This run uses the ASAP7 PDK with modified .lib files. The gates' delay, capacitance and power values were changed, so the results differ from those of the original ASAP7. The other PDK files (.lef, .gds, wire RC) are unchanged.

==> src/rtl/mem_access_pkg.sv <==
// Shared pipeline definitions: writeback-select and MEM-stage FSM encodings,
// the bus error fill value and the load decode helper.
package mem_access_pkg;

    typedef enum logic [1:0] {
        WSEL_ALU = 2'b00,
        WSEL_RAM = 2'b01,
        WSEL_PC4 = 2'b10,
        WSEL_EXT = 2'b11
    } wsel_e;

    typedef enum logic {
        ST_IDLE = 1'b0,
        ST_WAIT = 1'b1
    } mem_state_e;

    localparam logic [31:0] BUS_ERR_DATA = 32'hDEADBEEF;

    // A load is a register write whose value comes from the data bus.
    function automatic logic is_load(input logic rf_we, input logic [1:0] wsel);
        return rf_we && (wsel == WSEL_RAM);
    endfunction

endpackage

==> src/rtl/mem_access_wb_mux.sv <==
// Combinational writeback value selector for the MEM/WB boundary.
module wb_mux
    import mem_access_pkg::*;
(
    input  logic [1:0]  wsel,
    input  logic [31:0] alu_c,
    input  logic [31:0] ram_data,
    input  logic [31:0] pc4,
    input  logic [31:0] ext,
    output logic [31:0] wd
);

    // Select the value that will be written back to the register file.
    always_comb begin
        wd = alu_c;
        case (wsel)
            WSEL_ALU: wd = alu_c;
            WSEL_RAM: wd = ram_data;
            WSEL_PC4: wd = pc4;
            WSEL_EXT: wd = ext;
            default:  wd = alu_c;
        endcase
    end

endmodule

==> src/rtl/mem_access.sv <==
// MEM stage: issues load/store requests on the data bus, stalls the pipeline
// until ack or timeout, and registers the writeback values.
module mem_access
    import mem_access_pkg::*;
#(
    parameter int unsigned TIMEOUT = 255
) (
    input  logic        cpu_clk,
    input  logic        cpu_rst,
    input  logic [31:0] ALU_C_MEM_in,
    input  logic [31:0] rD2_MEM_in,
    input  logic [31:0] pc4_MEM_in,
    input  logic [31:0] ext_MEM_in,
    input  logic        ram_we_MEM_in,
    input  logic        rf_we_MEM_in,
    input  logic [1:0]  rf_wsel_MEM_in,
    input  logic [4:0]  wR_MEM_in,
    output logic        bus_req,
    output logic [31:0] bus_addr,
    output logic [31:0] bus_wdata,
    output logic        bus_we,
    input  logic        bus_ack,
    input  logic [31:0] bus_rdata,
    output logic        mem_stall,
    output logic [31:0] wD_WB_in,
    output logic [4:0]  wR_WB_in,
    output logic        rf_we_WB_in,
    output logic        bus_err
);

    localparam logic [7:0] TIMEOUT_C = 8'(TIMEOUT);

    mem_state_e  state_r;
    logic [7:0]  cnt_r;
    logic [31:0] addr_r;
    logic [31:0] wdata_r;
    logic        we_r;
    logic [31:0] wd_r;
    logic [4:0]  wr_r;
    logic        rf_we_r;
    logic        err_r;

    logic        store_s;
    logic        load_s;
    logic        access_s;
    logic        timeout_s;
    logic        done_s;
    logic        wb_we_s;
    logic [31:0] ram_data_s;
    logic [31:0] wd_s;

    assign store_s    = ram_we_MEM_in;
    assign load_s     = is_load(rf_we_MEM_in, rf_wsel_MEM_in);
    assign access_s   = store_s | load_s;
    assign timeout_s  = (state_r == ST_WAIT) && !bus_ack && (cnt_r == TIMEOUT_C);
    assign done_s     = (state_r == ST_WAIT) && (bus_ack || timeout_s);
    // A timed-out access substitutes the error pattern for the missing read data.
    assign ram_data_s = bus_ack ? bus_rdata : BUS_ERR_DATA;
    assign wb_we_s    = rf_we_MEM_in && !store_s && (wR_MEM_in != 5'd0);

    wb_mux u_wb_mux (
        .wsel     (rf_wsel_MEM_in),
        .alu_c    (ALU_C_MEM_in),
        .ram_data (ram_data_s),
        .pc4      (pc4_MEM_in),
        .ext      (ext_MEM_in),
        .wd       (wd_s)
    );

    // Stall during the capture cycle and every WAIT cycle that does not complete.
    always_comb begin
        mem_stall = 1'b0;
        if (state_r == ST_IDLE) begin
            mem_stall = access_s;
        end else begin
            mem_stall = !done_s;
        end
    end

    // Access FSM, wait counter, captured request and writeback registers.
    always_ff @(posedge cpu_clk) begin
        if (!cpu_rst) begin
            state_r <= ST_IDLE;
            cnt_r   <= 8'd0;
            addr_r  <= 32'd0;
            wdata_r <= 32'd0;
            we_r    <= 1'b0;
            wd_r    <= 32'd0;
            wr_r    <= 5'd0;
            rf_we_r <= 1'b0;
            err_r   <= 1'b0;
        end else begin
            case (state_r)
                ST_IDLE: begin
                    if (access_s) begin
                        addr_r  <= ALU_C_MEM_in;
                        wdata_r <= rD2_MEM_in;
                        we_r    <= store_s;
                        cnt_r   <= 8'd0;
                        wr_r    <= 5'd0;
                        rf_we_r <= 1'b0;
                        state_r <= ST_WAIT;
                    end else begin
                        wd_r    <= wd_s;
                        wr_r    <= wR_MEM_in;
                        rf_we_r <= rf_we_MEM_in && (wR_MEM_in != 5'd0);
                    end
                end
                ST_WAIT: begin
                    if (done_s) begin
                        wd_r    <= wd_s;
                        wr_r    <= wR_MEM_in;
                        rf_we_r <= wb_we_s;
                        err_r   <= err_r | timeout_s;
                        state_r <= ST_IDLE;
                    end else begin
                        cnt_r   <= cnt_r + 8'd1;
                        wr_r    <= 5'd0;
                        rf_we_r <= 1'b0;
                    end
                end
                default: begin
                    state_r <= ST_IDLE;
                    cnt_r   <= 8'd0;
                end
            endcase
        end
    end

    assign bus_req     = (state_r == ST_WAIT);
    assign bus_addr    = addr_r;
    assign bus_wdata   = wdata_r;
    assign bus_we      = we_r;
    assign wD_WB_in    = wd_r;
    assign wR_WB_in    = wr_r;
    assign rf_we_WB_in = rf_we_r;
    assign bus_err     = err_r;

endmodule

==> config.mk <==
export PLATFORM = asap7
export DESIGN_NAME = mem_access
export DESIGN_NICKNAME = d
export VERILOG_FILES = /design/src/rtl/mem_access_pkg.sv /design/src/rtl/mem_access_wb_mux.sv /design/src/rtl/mem_access.sv
export SDC_FILE = /design/constraint.sdc
export NUM_CORES = 1
export LEC_CHECK = 0
export BUFFER_PORTS_ARGS = -buffer_cell BUFx2_ASAP7_75t_R
export CAP_MARGIN = 30
export CORE_MARGIN = 1
export CORE_UTILIZATION = 35
export CORNER = TC
export DETAILED_ROUTE_END_ITERATION = 8
export PLACE_DENSITY = 0.58
export SLEW_MARGIN = 5
export SYNTH_ARGS = -nofsm -noshare
export SYNTH_HDL_FRONTEND = slang
export SYNTH_HIERARCHICAL = 1
export SYNTH_MINIMUM_KEEP_SIZE = 0
export SYNTH_SLANG_ARGS = --single-unit
export TC_NLDM_LIB_FILES = /design/modified/asap7sc7p5t_AO_RVT_TT_nldm_211120.lib /design/modified/asap7sc7p5t_INVBUF_RVT_TT_nldm_220122.lib /design/modified/asap7sc7p5t_OA_RVT_TT_nldm_211120.lib /design/modified/asap7sc7p5t_SIMPLE_RVT_TT_nldm_211120.lib /design/modified/asap7sc7p5t_SEQ_RVT_TT_nldm_220123.lib
==> constraint.sdc <==
# times in ps, capacitances in fF
create_clock -name cpu_clk -period 279 [get_ports cpu_clk]
set_input_delay 55.8 -clock cpu_clk [delete_from_list [all_inputs] [get_ports cpu_clk]]
set_output_delay 55.8 -clock cpu_clk [all_outputs]
set_load 5 [all_outputs]
==> asap7_excerpts/config.mk <==
# Excerpt of asap7/config.mk
# The design's config.mk overrides what is set with ?=.
export DONT_USE_CELLS          = *x1p*_ASAP7* *xp*_ASAP7*
export DONT_USE_CELLS          += SDF* ICG*
export PLACE_DENSITY ?= 0.60
export MIN_ROUTING_LAYER       ?= M2
export MIN_CLK_ROUTING_LAYER   ?= M4
export MAX_ROUTING_LAYER       ?= M7
==> asap7_excerpts/tech.lef <==
# Excerpt of asap7/lef/asap7_tech_1x_201209.lef
LAYER M1
  TYPE ROUTING ;
  DIRECTION VERTICAL ;
  PITCH 0.036 ;
  WIDTH 0.018 ;
END M1
LAYER M2
  TYPE ROUTING ;
  DIRECTION HORIZONTAL ;
  WIDTH 0.018 ;
  PITCH 0.045 0.036 ;
END M2
LAYER M3
  TYPE ROUTING ;
  DIRECTION VERTICAL ;
  PITCH 0.036 ;
  WIDTH 0.018 ;
END M3
LAYER M4
  TYPE ROUTING ;
  DIRECTION HORIZONTAL ;
  PITCH 0.048 ;
  WIDTH 0.024 ;
END M4
LAYER M5
  TYPE ROUTING ;
  DIRECTION VERTICAL ;
  PITCH 0.048 ;
  WIDTH 0.024 ;
END M5
LAYER M6
  TYPE ROUTING ;
  DIRECTION HORIZONTAL ;
  PITCH 0.064 ;
  WIDTH 0.032 ;
END M6
LAYER M7
  TYPE ROUTING ;
  DIRECTION VERTICAL ;
  PITCH 0.064 ;
  WIDTH 0.032 ;
  TYPE ROUTING ;
  DIRECTION VERTICAL ;
END M7
# Excerpt of asap7/lef/asap7sc7p5t_28_R_1x_220121a.lef
SITE asap7sc7p5t
  CLASS CORE ;
  SIZE 0.054 BY 0.270 ;
END asap7sc7p5t
==> asap7_excerpts/setRC.tcl <==
# Excerpt of asap7/setRC.tcl
# kohm/um and fF/um, for estimates until the routed wires are extracted.
set_layer_rc -layer M2 -resistance 4.62311E-02 -capacitance 1.84542E-01
set_layer_rc -layer M3 -resistance 3.63251E-02 -capacitance 1.53955E-01
set_layer_rc -layer M4 -resistance 2.03083E-02 -capacitance 1.89434E-01
set_layer_rc -layer M5 -resistance 1.93005E-02 -capacitance 1.71593E-01
set_layer_rc -layer M6 -resistance 1.18619E-02 -capacitance 1.76146E-01
set_layer_rc -layer M7 -resistance 1.25311E-02 -capacitance 1.47030E-01
set_wire_rc -signal -resistance 3.23151E-02 -capacitance 1.73323E-01
set_wire_rc -clock -resistance 5.13971E-02 -capacitance 1.44549E-01
==> asap7_excerpts/modified/cells.lib <==
/* modified .lib (not the original values) */
/* Excerpt of the modified library that the flow read. Cells: for some kinds of gate, the type with
   the most total area after synthesis. It also covers part of the worst setup path after layout.
   Some of that path's arcs have their delay table, with only the index points near the path's slews
   and loads. Of an arc's conditions, only those that set its delay on the path are kept. The other
   tables are samples, cut to their first index points. Units and nominal conditions, the same in
   each file, are given once. Everything else is left out. */
/* /design/modified/asap7sc7p5t_AO_RVT_TT_nldm_211120.lib (modified) */
library (asap7sc7p5t_AO_RVT_TT_nldm_211120) {
  delay_model : table_lookup;
  capacitive_load_unit (1,ff);
  leakage_power_unit : "1pW";
  time_unit : "1ps";
  voltage_unit : "1V";
  nom_voltage : 0.7;
  lu_table_template (delay_template_7x7_x1) {
    variable_1 : input_net_transition;
    variable_2 : total_output_net_capacitance;
  }
  cell (AO21x1_ASAP7_75t_R) {
    area : 0.08748;
    leakage_power () {
      value : 100.706;
    }
    pin (Y) {
      direction : output;
      function : "(A1 * A2) + (B)";
      timing () {
        related_pin : "A1";
        timing_sense : positive_unate;
        timing_type : combinational;
        cell_rise (delay_template_7x7_x1) {
          index_1 ("5, 10, 20");
          index_2 ("0.72, 1.44");
          values ( \
            "14.9774, 17.917", \
            "15.9726, 18.9108", \
            "17.8006, 20.742" \
          );
        }
      }
    }
    pin (A1) {
      direction : input;
      capacitance : 0.583826;
    }
    pin (A2) {
      direction : input;
      capacitance : 0.598521;
    }
    pin (B) {
      direction : input;
      capacitance : 0.599274;
    }
  }
}
/* /design/modified/asap7sc7p5t_INVBUF_RVT_TT_nldm_220122.lib (modified) */
library (asap7sc7p5t_INVBUF_RVT_TT_nldm_211120) {
  lu_table_template (delay_template_7x7_x1) {
    variable_1 : input_net_transition;
    variable_2 : total_output_net_capacitance;
  }
  cell (BUFx2_ASAP7_75t_R) {
    area : 0.0729;
    leakage_power () {
      value : 226.467;
    }
    pin (Y) {
      direction : output;
      function : "A";
    }
    pin (A) {
      direction : input;
      capacitance : 0.630449;
    }
  }
  cell (BUFx3_ASAP7_75t_R) {
    area : 0.08748;
    pin (Y) {
      direction : output;
      function : "A";
      timing () {
        related_pin : "A";
        timing_sense : positive_unate;
        timing_type : combinational;
        cell_fall (delay_template_7x7_x1) {
          index_1 ("20, 40");
          index_2 ("1.44, 2.88");
          values ( \
            "15.636, 17.2078", \
            "20.0423, 21.6959" \
          );
        }
      }
    }
    pin (A) {
      direction : input;
      capacitance : 0.742916;
    }
  }
  cell (INVx1_ASAP7_75t_R) {
    area : 0.04374;
    leakage_power () {
      value : 74.6918;
    }
    pin (Y) {
      direction : output;
      function : "!A";
    }
    pin (A) {
      direction : input;
      capacitance : 0.719116;
    }
  }
  cell (INVx4_ASAP7_75t_R) {
    area : 0.08748;
    pin (Y) {
      direction : output;
      function : "!A";
      timing () {
        related_pin : "A";
        timing_sense : negative_unate;
        timing_type : combinational;
        cell_fall (delay_template_7x7_x1) {
          index_1 ("5, 10, 20");
          index_2 ("2.88, 5.76, 11.52");
          values ( \
            "5.94709, 8.41706, 13.2742", \
            "7.61551, 10.2251, 15.0829", \
            "9.97804, 13.4529, 18.8013" \
          );
        }
      }
    }
    pin (A) {
      direction : input;
      capacitance : 2.71028;
    }
  }
}
/* /design/modified/asap7sc7p5t_OA_RVT_TT_nldm_211120.lib (modified) */
library (asap7sc7p5t_OA_RVT_TT_nldm_211120) {
  lu_table_template (delay_template_7x7_x1) {
    variable_1 : input_net_transition;
    variable_2 : total_output_net_capacitance;
  }
  power_lut_template (power_template_7x7_x1) {
    variable_1 : input_transition_time;
    variable_2 : total_output_net_capacitance;
  }
  cell (OA211x2_ASAP7_75t_R) {
    area : 0.11664;
    leakage_power () {
      value : 247.176;
    }
    pin (Y) {
      direction : output;
      function : "(A1 * B * C) + (A2 * B * C)";
      internal_power () {
        related_pin : "C";
        when : "(!A1 * A2 * B)";
        rise_power (power_template_7x7_x1) {
          index_1 ("5, 10");
          index_2 ("1.44, 2.88, 5.76");
          values ( \
            "0.131365, 0.13568, 0.141193", \
            "0.129989, 0.134401, 0.140293" \
          );
        }
      }
    }
    pin (A1) {
      direction : input;
      capacitance : 0.522258;
    }
    pin (A2) {
      direction : input;
      capacitance : 0.553092;
    }
    pin (B) {
      direction : input;
      capacitance : 0.421379;
    }
    pin (C) {
      direction : input;
      capacitance : 0.432766;
    }
  }
  cell (OA31x2_ASAP7_75t_R) {
    area : 0.2187;
    pin (Y) {
      direction : output;
      function : "(A1 * B1) + (A2 * B1) + (A3 * B1)";
      timing () {
        related_pin : "B1";
        timing_sense : positive_unate;
        timing_type : combinational;
        when : "(A1 * !A2 * !A3)";
        cell_rise (delay_template_7x7_x1) {
          index_1 ("10, 20");
          index_2 ("1.44, 2.88");
          values ( \
            "35.7099, 40.6138", \
            "38.5993, 43.5058" \
          );
        }
      }
    }
    pin (A1) {
      direction : input;
      capacitance : 0.943479;
    }
    pin (A2) {
      direction : input;
      capacitance : 0.948359;
    }
    pin (A3) {
      direction : input;
      capacitance : 1.13809;
    }
    pin (B1) {
      direction : input;
      capacitance : 0.536926;
    }
  }
}
/* /design/modified/asap7sc7p5t_SIMPLE_RVT_TT_nldm_211120.lib (modified) */
library (asap7sc7p5t_SIMPLE_RVT_TT_nldm_211120) {
  lu_table_template (delay_template_7x7_x1) {
    variable_1 : input_net_transition;
    variable_2 : total_output_net_capacitance;
  }
  power_lut_template (power_template_7x7_x1) {
    variable_1 : input_transition_time;
    variable_2 : total_output_net_capacitance;
  }
  cell (AND2x4_ASAP7_75t_R) {
    area : 0.1458;
    pin (Y) {
      direction : output;
      function : "(A * B)";
      timing () {
        related_pin : "B";
        timing_sense : positive_unate;
        timing_type : combinational;
        cell_rise (delay_template_7x7_x1) {
          index_1 ("20, 40");
          index_2 ("2.88, 5.76");
          values ( \
            "18.9355, 21.828", \
            "22.9008, 25.8658" \
          );
        }
      }
    }
    pin (A) {
      direction : input;
      capacitance : 1.24784;
    }
    pin (B) {
      direction : input;
      capacitance : 1.20343;
    }
  }
  cell (AND3x1_ASAP7_75t_R) {
    area : 0.08748;
    leakage_power () {
      value : 95.722;
    }
    pin (Y) {
      direction : output;
      function : "(A * B * C)";
    }
    pin (A) {
      direction : input;
      capacitance : 0.719501;
    }
    pin (B) {
      direction : input;
      capacitance : 0.674678;
    }
    pin (C) {
      direction : input;
      capacitance : 0.673794;
    }
  }
  cell (NAND2x1_ASAP7_75t_R) {
    area : 0.08748;
    leakage_power () {
      value : 80.2872;
    }
    pin (Y) {
      direction : output;
      function : "(!A) + (!B)";
      internal_power () {
        related_pin : "B";
        rise_power (power_template_7x7_x1) {
          index_1 ("5, 10");
          index_2 ("0.72, 1.44, 2.88");
          values ( \
            "0.120215, 0.124997, 0.12887", \
            "0.115486, 0.119232, 0.123566" \
          );
        }
      }
    }
    pin (A) {
      direction : input;
      capacitance : 1.04959;
    }
    pin (B) {
      direction : input;
      capacitance : 1.04975;
    }
  }
  cell (NAND2x2_ASAP7_75t_R) {
    area : 0.1458;
    pin (Y) {
      direction : output;
      function : "(!A) + (!B)";
      timing () {
        related_pin : "B";
        timing_sense : negative_unate;
        timing_type : combinational;
        cell_rise (delay_template_7x7_x1) {
          index_1 ("5, 10");
          index_2 ("1.44, 2.88");
          values ( \
            "7.53144, 10.241", \
            "9.0596, 11.7442" \
          );
        }
      }
    }
    pin (A) {
      direction : input;
      capacitance : 2.03737;
    }
    pin (B) {
      direction : input;
      capacitance : 2.16189;
    }
  }
  cell (NOR2x2_ASAP7_75t_R) {
    area : 0.1458;
    leakage_power () {
      value : 157.561;
    }
    pin (Y) {
      direction : output;
      function : "(!A * !B)";
      timing () {
        related_pin : "A";
        timing_sense : negative_unate;
        timing_type : combinational;
        cell_rise (delay_template_7x7_x1) {
          index_1 ("5, 10, 20");
          index_2 ("1.44, 2.88");
          values ( \
            "10.3672, 13.5468", \
            "12.0251, 15.2253", \
            "14.6402, 18.2147" \
          );
        }
      }
    }
    pin (A) {
      direction : input;
      capacitance : 2.64518;
    }
    pin (B) {
      direction : input;
      capacitance : 2.80964;
    }
  }
  cell (OR3x1_ASAP7_75t_R) {
    area : 0.08748;
    leakage_power () {
      value : 151.143;
    }
    pin (Y) {
      direction : output;
      function : "(A) + (B) + (C)";
      timing () {
        related_pin : "A";
        timing_sense : positive_unate;
        timing_type : combinational;
        cell_rise (delay_template_7x7_x1) {
          index_1 ("5, 10, 20");
          index_2 ("0.72, 1.44");
          values ( \
            "10.7768, 13.2556", \
            "12.1341, 14.6083", \
            "14.4629, 16.943" \
          );
        }
      }
    }
    pin (A) {
      direction : input;
      capacitance : 0.733471;
    }
    pin (B) {
      direction : input;
      capacitance : 0.685797;
    }
    pin (C) {
      direction : input;
      capacitance : 0.686152;
    }
  }
}
/* /design/modified/asap7sc7p5t_SEQ_RVT_TT_nldm_220123.lib (modified) */
library (asap7sc7p5t_SEQ_RVT_TT_nldm_220123) {
  lu_table_template (delay_template_7x7) {
    variable_1 : input_net_transition;
    variable_2 : total_output_net_capacitance;
  }
  power_lut_template (passive_power_template_7x1) {
    variable_1 : input_transition_time;
  }
  cell (DFFHQNx1_ASAP7_75t_R) {
    area : 0.2916;
    leakage_power () {
      value : 192.979;
    }
    pin (QN) {
      direction : output;
      function : "IQN";
      timing () {
        related_pin : "CLK";
        timing_sense : non_unate;
        timing_type : rising_edge;
        cell_fall (delay_template_7x7) {
          index_1 ("5, 10, 20");
          index_2 ("1.44, 2.88, 5.76");
          values ( \
            "57.2109, 66.6077, 80.6495", \
            "59.1741, 68.5719, 82.6141", \
            "62.8725, 72.2684, 86.314" \
          );
        }
      }
    }
    pin (CLK) {
      direction : input;
      capacitance : 0.474736;
      internal_power () {
        when : "(!D * !QN)";
        fall_power (passive_power_template_7x1) {
          index_1 ("5, 10");
          values ( \
            "0.677128, 0.673078" \
          );
        }
      }
    }
    pin (D) {
      direction : input;
      capacitance : 0.558822;
    }
    ff (IQN,IQNN) {
      clocked_on : "CLK";
      next_state : "!D";
    }
  }
}
The following results are with the modified .lib, not the original.
The excerpt's cells in the synthesized netlist
{"cell_type": "DFFHQNx1", "n": 113, "area_um2": 32.951}
{"cell_type": "OA211x2", "n": 162, "area_um2": 18.896}
{"cell_type": "NAND2x1", "n": 158, "area_um2": 13.822}
{"cell_type": "INVx1", "n": 202, "area_um2": 8.835}
{"cell_type": "NOR2x2", "n": 33, "area_um2": 4.811}
{"cell_type": "AO21x1", "n": 36, "area_um2": 3.149}
{"cell_type": "BUFx2", "n": 41, "area_um2": 2.989}
{"cell_type": "AND3x1", "n": 11, "area_um2": 0.962}
{"cell_type": "BUFx3", "n": 10, "area_um2": 0.875}
{"cell_type": "OR3x1", "n": 8, "area_um2": 0.700}
{"cell_type": "OA31x2", "n": 1, "area_um2": 0.219}
{"cell_type": "AND2x4", "n": 1, "area_um2": 0.146}
{"cell_type": "INVx4", "n": 1, "area_um2": 0.087}
{"cell_type": "other types (14)", "n": 43, "area_um2": 5.657}
{"cell_type": "total", "n": 820, "area_um2": 94.099}

Slew, load and delay along the final worst setup path
Extracted parasitics: loads include the wires, and delays are computed at the effective capacitance, not at the whole load.
{"block": "layout_launch", "path_type": "register -> output", "launch_clock_arrival_ps": 60.0}
{"cell_type": "DFFHQNx1", "arc": "CLK to QN", "edges": "rise to fall", "wire_delay_in_ps": 0.0, "in_slew_ps": 10.4, "fanout": 3, "output_load_fF": 2.39, "cell_delay_ps": 65.5}
{"cell_type": "BUFx3", "arc": "A to Y", "edges": "fall to fall", "wire_delay_in_ps": 0.1, "in_slew_ps": 36.4, "fanout": 1, "output_load_fF": 2.28, "cell_delay_ps": 20.1}
{"cell_type": "NAND2x2", "arc": "B to Y", "edges": "fall to rise", "wire_delay_in_ps": 0.2, "in_slew_ps": 7.8, "fanout": 2, "output_load_fF": 1.40, "cell_delay_ps": 8.3}
{"cell_type": "OA31x2", "arc": "B1 to Y", "edges": "rise to rise", "wire_delay_in_ps": 0.1, "in_slew_ps": 11.5, "fanout": 2, "output_load_fF": 2.23, "cell_delay_ps": 38.7}
{"cell_type": "AND2x4", "arc": "B to Y", "edges": "rise to rise", "wire_delay_in_ps": 0.3, "in_slew_ps": 20.9, "fanout": 2, "output_load_fF": 3.68, "cell_delay_ps": 19.8}
{"cell_type": "INVx4", "arc": "A to Y", "edges": "rise to fall", "wire_delay_in_ps": 0.3, "in_slew_ps": 11.4, "fanout": 2, "output_load_fF": 2.38, "cell_delay_ps": 7.4}
{"cell_type": "BUFx6f", "arc": "A to Y", "edges": "fall to fall", "wire_delay_in_ps": 0.2, "in_slew_ps": 7.3, "fanout": 1, "output_load_fF": 5.67, "cell_delay_ps": 12.9}
{"block": "layout_capture", "arrival_time_ps": 234.9, "t_required_ps": 223.2, "setup_slack_ps": -11.7}

The following results are with the modified .lib, not the original.
==> flow_summary.toml <==
[power]
power_density_nw_per_um2 = 13700
p_leak_uw = 0.138
p_total_uw = 1670
peakVddDrop_mv = 4.71

[global_routing]
grt_pass1_wl_mm = 3.72
grt_pass1_vias = 7339
gr-total-overflow = 0
grt_max_degree = 82
grt_usage_pct = 8.53

[synth]
yosysWarnings = 33
netlist_top_cells_count = "INVx1 (202), OA211x2 (162), NAND2x1 (158)"
synth_async_sr_flop_share_pct = 0
synth-seq-cells = 113
synthFlopType = "DFFHQNx1"
netlist_instances = 820
syn-num-nets = 992
synth_cell_types = 27
yosysMostFrequentCell = "INVx1"
synth_top_area_cell = "DFFHQNx1"
synth_area_leaders = "DFFHQNx1 (35%), OA211x2 (20%), NAND2x1 (15%)"
avgSynthCellArea_um2 = 0.115
synth_top_area_share_pct = 35.0
synth_area_um2 = 94.1
seq_area_frac_synth_pct = 35.0

[worst_hold_path]
min_path_cells = 2
hold_path_class = "input port to register"
hold_start = "wR_MEM_in[0]"
worstHoldEndpoint = "wR_WB_in[0]$_SDFF_PN0_"

[worst_setup_path]
crit_fanout = 3
reg2reg_to = "bus_addr[6]$_SDFFE_PN0P_"
path_class = "register to output port"
start_kind = "register"
r2r_start = "bus_req$_SDFF_PN0_"
end_kind = "output port"
rr_worst_depth = 8
cp.required_ps = 223
ff2ff_setup_slack_ps = 12
arrival_ps = 235

[drt]
drc = 0
viasPerCell = 6.22
m2_length_um = 961
via_count = 7622
m4RoutedLength_um = 235
wirelength_mm = 2.40
drt_pass1_iterations = 4
routed-wl-m3_mm = 1.04
ant_nets = 0
drtIter0Drc = 174
avgRoutedWirePerCell_um = 1.96

[layout]
area_growth_syn_to_layout_pct = 30.1
drive_gt1_share_pct = 50.9
fin_area_um2 = 122
fin_nets = 1265
fill_cells = 1451
diodes = 0

[floorplan]
rows = 60
die-width_um = 18.4
io_pins = 278
die_area_um2 = 338
initial_core_util_pct = 35.5
die_h_um = 18.4
fp.coreArea_um2 = 265

[clocking]
cts_buffer_depth = 2
clock_sinks = 113
cts_buffers = 17
clk_pin_slew_ps = 11
h-tree-depth = 4
clockRootBuffer = "BUFx4"
cts_tree = "built"
worstSkewPairLatency_ps = 61

[job]
drv_cap = 0

[sta]
drv_slew = 0
final.setup_skew_ps = 4.43
fin_crit_sh_pct = 104
setup_viol = 1
period_needed_ps = 291
slew_headroom_pct = 66.0
fin_setup_tns_ps = -11.7
tightestPinTransition_ps = 109
max_freq_mhz = 3440
final_hold_viol_count = 0
grt_setup_unrepaired = "yes"
setup_ws_ps = -11.7

[place]
port_buffers = 277
place_congestion = 0.532
placed_area_um2 = 115
hpwl_mm = 1.76

[status]
status = "finished with violations"
violations = "negative setup slack"
[report_power, final]
group          internal [uW]  switching, uW
logic                    154            253
clock network            351            247
registers                641           25.9
total                   1150            526
[layout make-up]
cell class / instances / area, um2 / share of cell area, %
Clock inverter: 8 / 0.729 / 0.596
Multi-Input combinational cell: 441 / 45.9 / 37.5
Tap cell: 120 / 3.50 / 2.86
Clock buffer: 24 / 5.67 / 4.63
Sequential cell: 113 / 33.0 / 26.9
Timing Repair Buffer: 316 / 24.7 / 20.2
Inverter: 204 / 8.98 / 7.34
[state kept, by name (all words and copies together), names as in the netlist]
name / flops
bus_addr: 32
bus_err: 1
bus_req: 1
bus_wdata: 32
bus_we: 1
cnt_r: 8
rf_we_WB_in: 1
wD_WB_in: 32
wR_WB_in: 5
[kinds of logic after synthesis]
group | after synthesis | synth area share (%)
buffers and inverters | 266 | 16.3
and+or+nand+nor | 233 | 24.0
AOI/OAI and AO/OA | 208 | 24.7
DFF | 113 | 35.0
[stage by stage]
step	cells	utilization (%)	setup slack (ps)	hold WS [ps]
2_1_floorplan	820	-	17.5	54.0
3_3_place_gp	1181	43.3	16.5	58.4
3_5_place_dp	1181	43.3	14.5	59.0
4_1_cts	1225	46.1	-13.3	0.0151
5_1_grt	1226	46.2	-19.3	-0.205
6_report	1226	46.2	-11.7	3.07
[worst max-delay path by stage]
| stage | startpoint | endpoint | slack [ps] | cells after the start |
|---|---|---|---|---|
| floorplan | cnt_r[0]$_SDFFE_PN0P_ | mem_stall | 18 | 5 |
| global placement | cnt_r[1]$_SDFFE_PN0P_ | mem_stall | 17 | 5 |
| detailed placement | bus_req$_SDFF_PN0_ | wD_WB_in[13]$_SDFFE_PN0P_ | 15 | 7 |
| CTS | bus_req$_SDFF_PN0_ | mem_stall | -13 | 6 |
| global route | bus_req$_SDFF_PN0_ | mem_stall | -19 | 6 |
| finish | bus_req$_SDFF_PN0_ | mem_stall | -12 | 6 |
[worst max-delay path: stages, from the launching register on]
cell and delay [ps]:
DFFHQNx1 65, BUFx3 20, NAND2x2 8, OA31x2 39
AND2x4 20, INVx4 7, BUFx6f 13
[layer usage]
layer	share of wire, %	GRT usage, %
M2	40	19.1
M3	43	15.0
M4	9.8	4.35
M5	6.8	3.81
M6	0	0
M7	0	0
[timing repair]
action,in CTS,in global routing
hold buffers,1,1
endpoints found under the setup margin,1,1
gates resized for setup,4,0
pin swaps,2,0
setup buffers,11,0
hold endpoints to repair,1,1
[layout by cell type (no fill, tap or decap), types with 2 or more instances in the layout]
master	instances
AND2x2	9
AND3x1	11
AND4x1	4
AO21x1	36
AOI21x1	2
BUFx10	18
BUFx2	277
BUFx24	5
BUFx3	26
BUFx6f	11
BUFx8	2
DFFHQNx1	113
INVx1	202
INVx3	4
INVx5	2
INVx6	2
NAND2x1	157
NOR2x1	3
NOR2x2	33
OA211x2	162
OA21x2	4
OAI21x1	3
OR3x1	8
OR4x1	2
OR5x1	2
(Power assumes the default switching activity.)
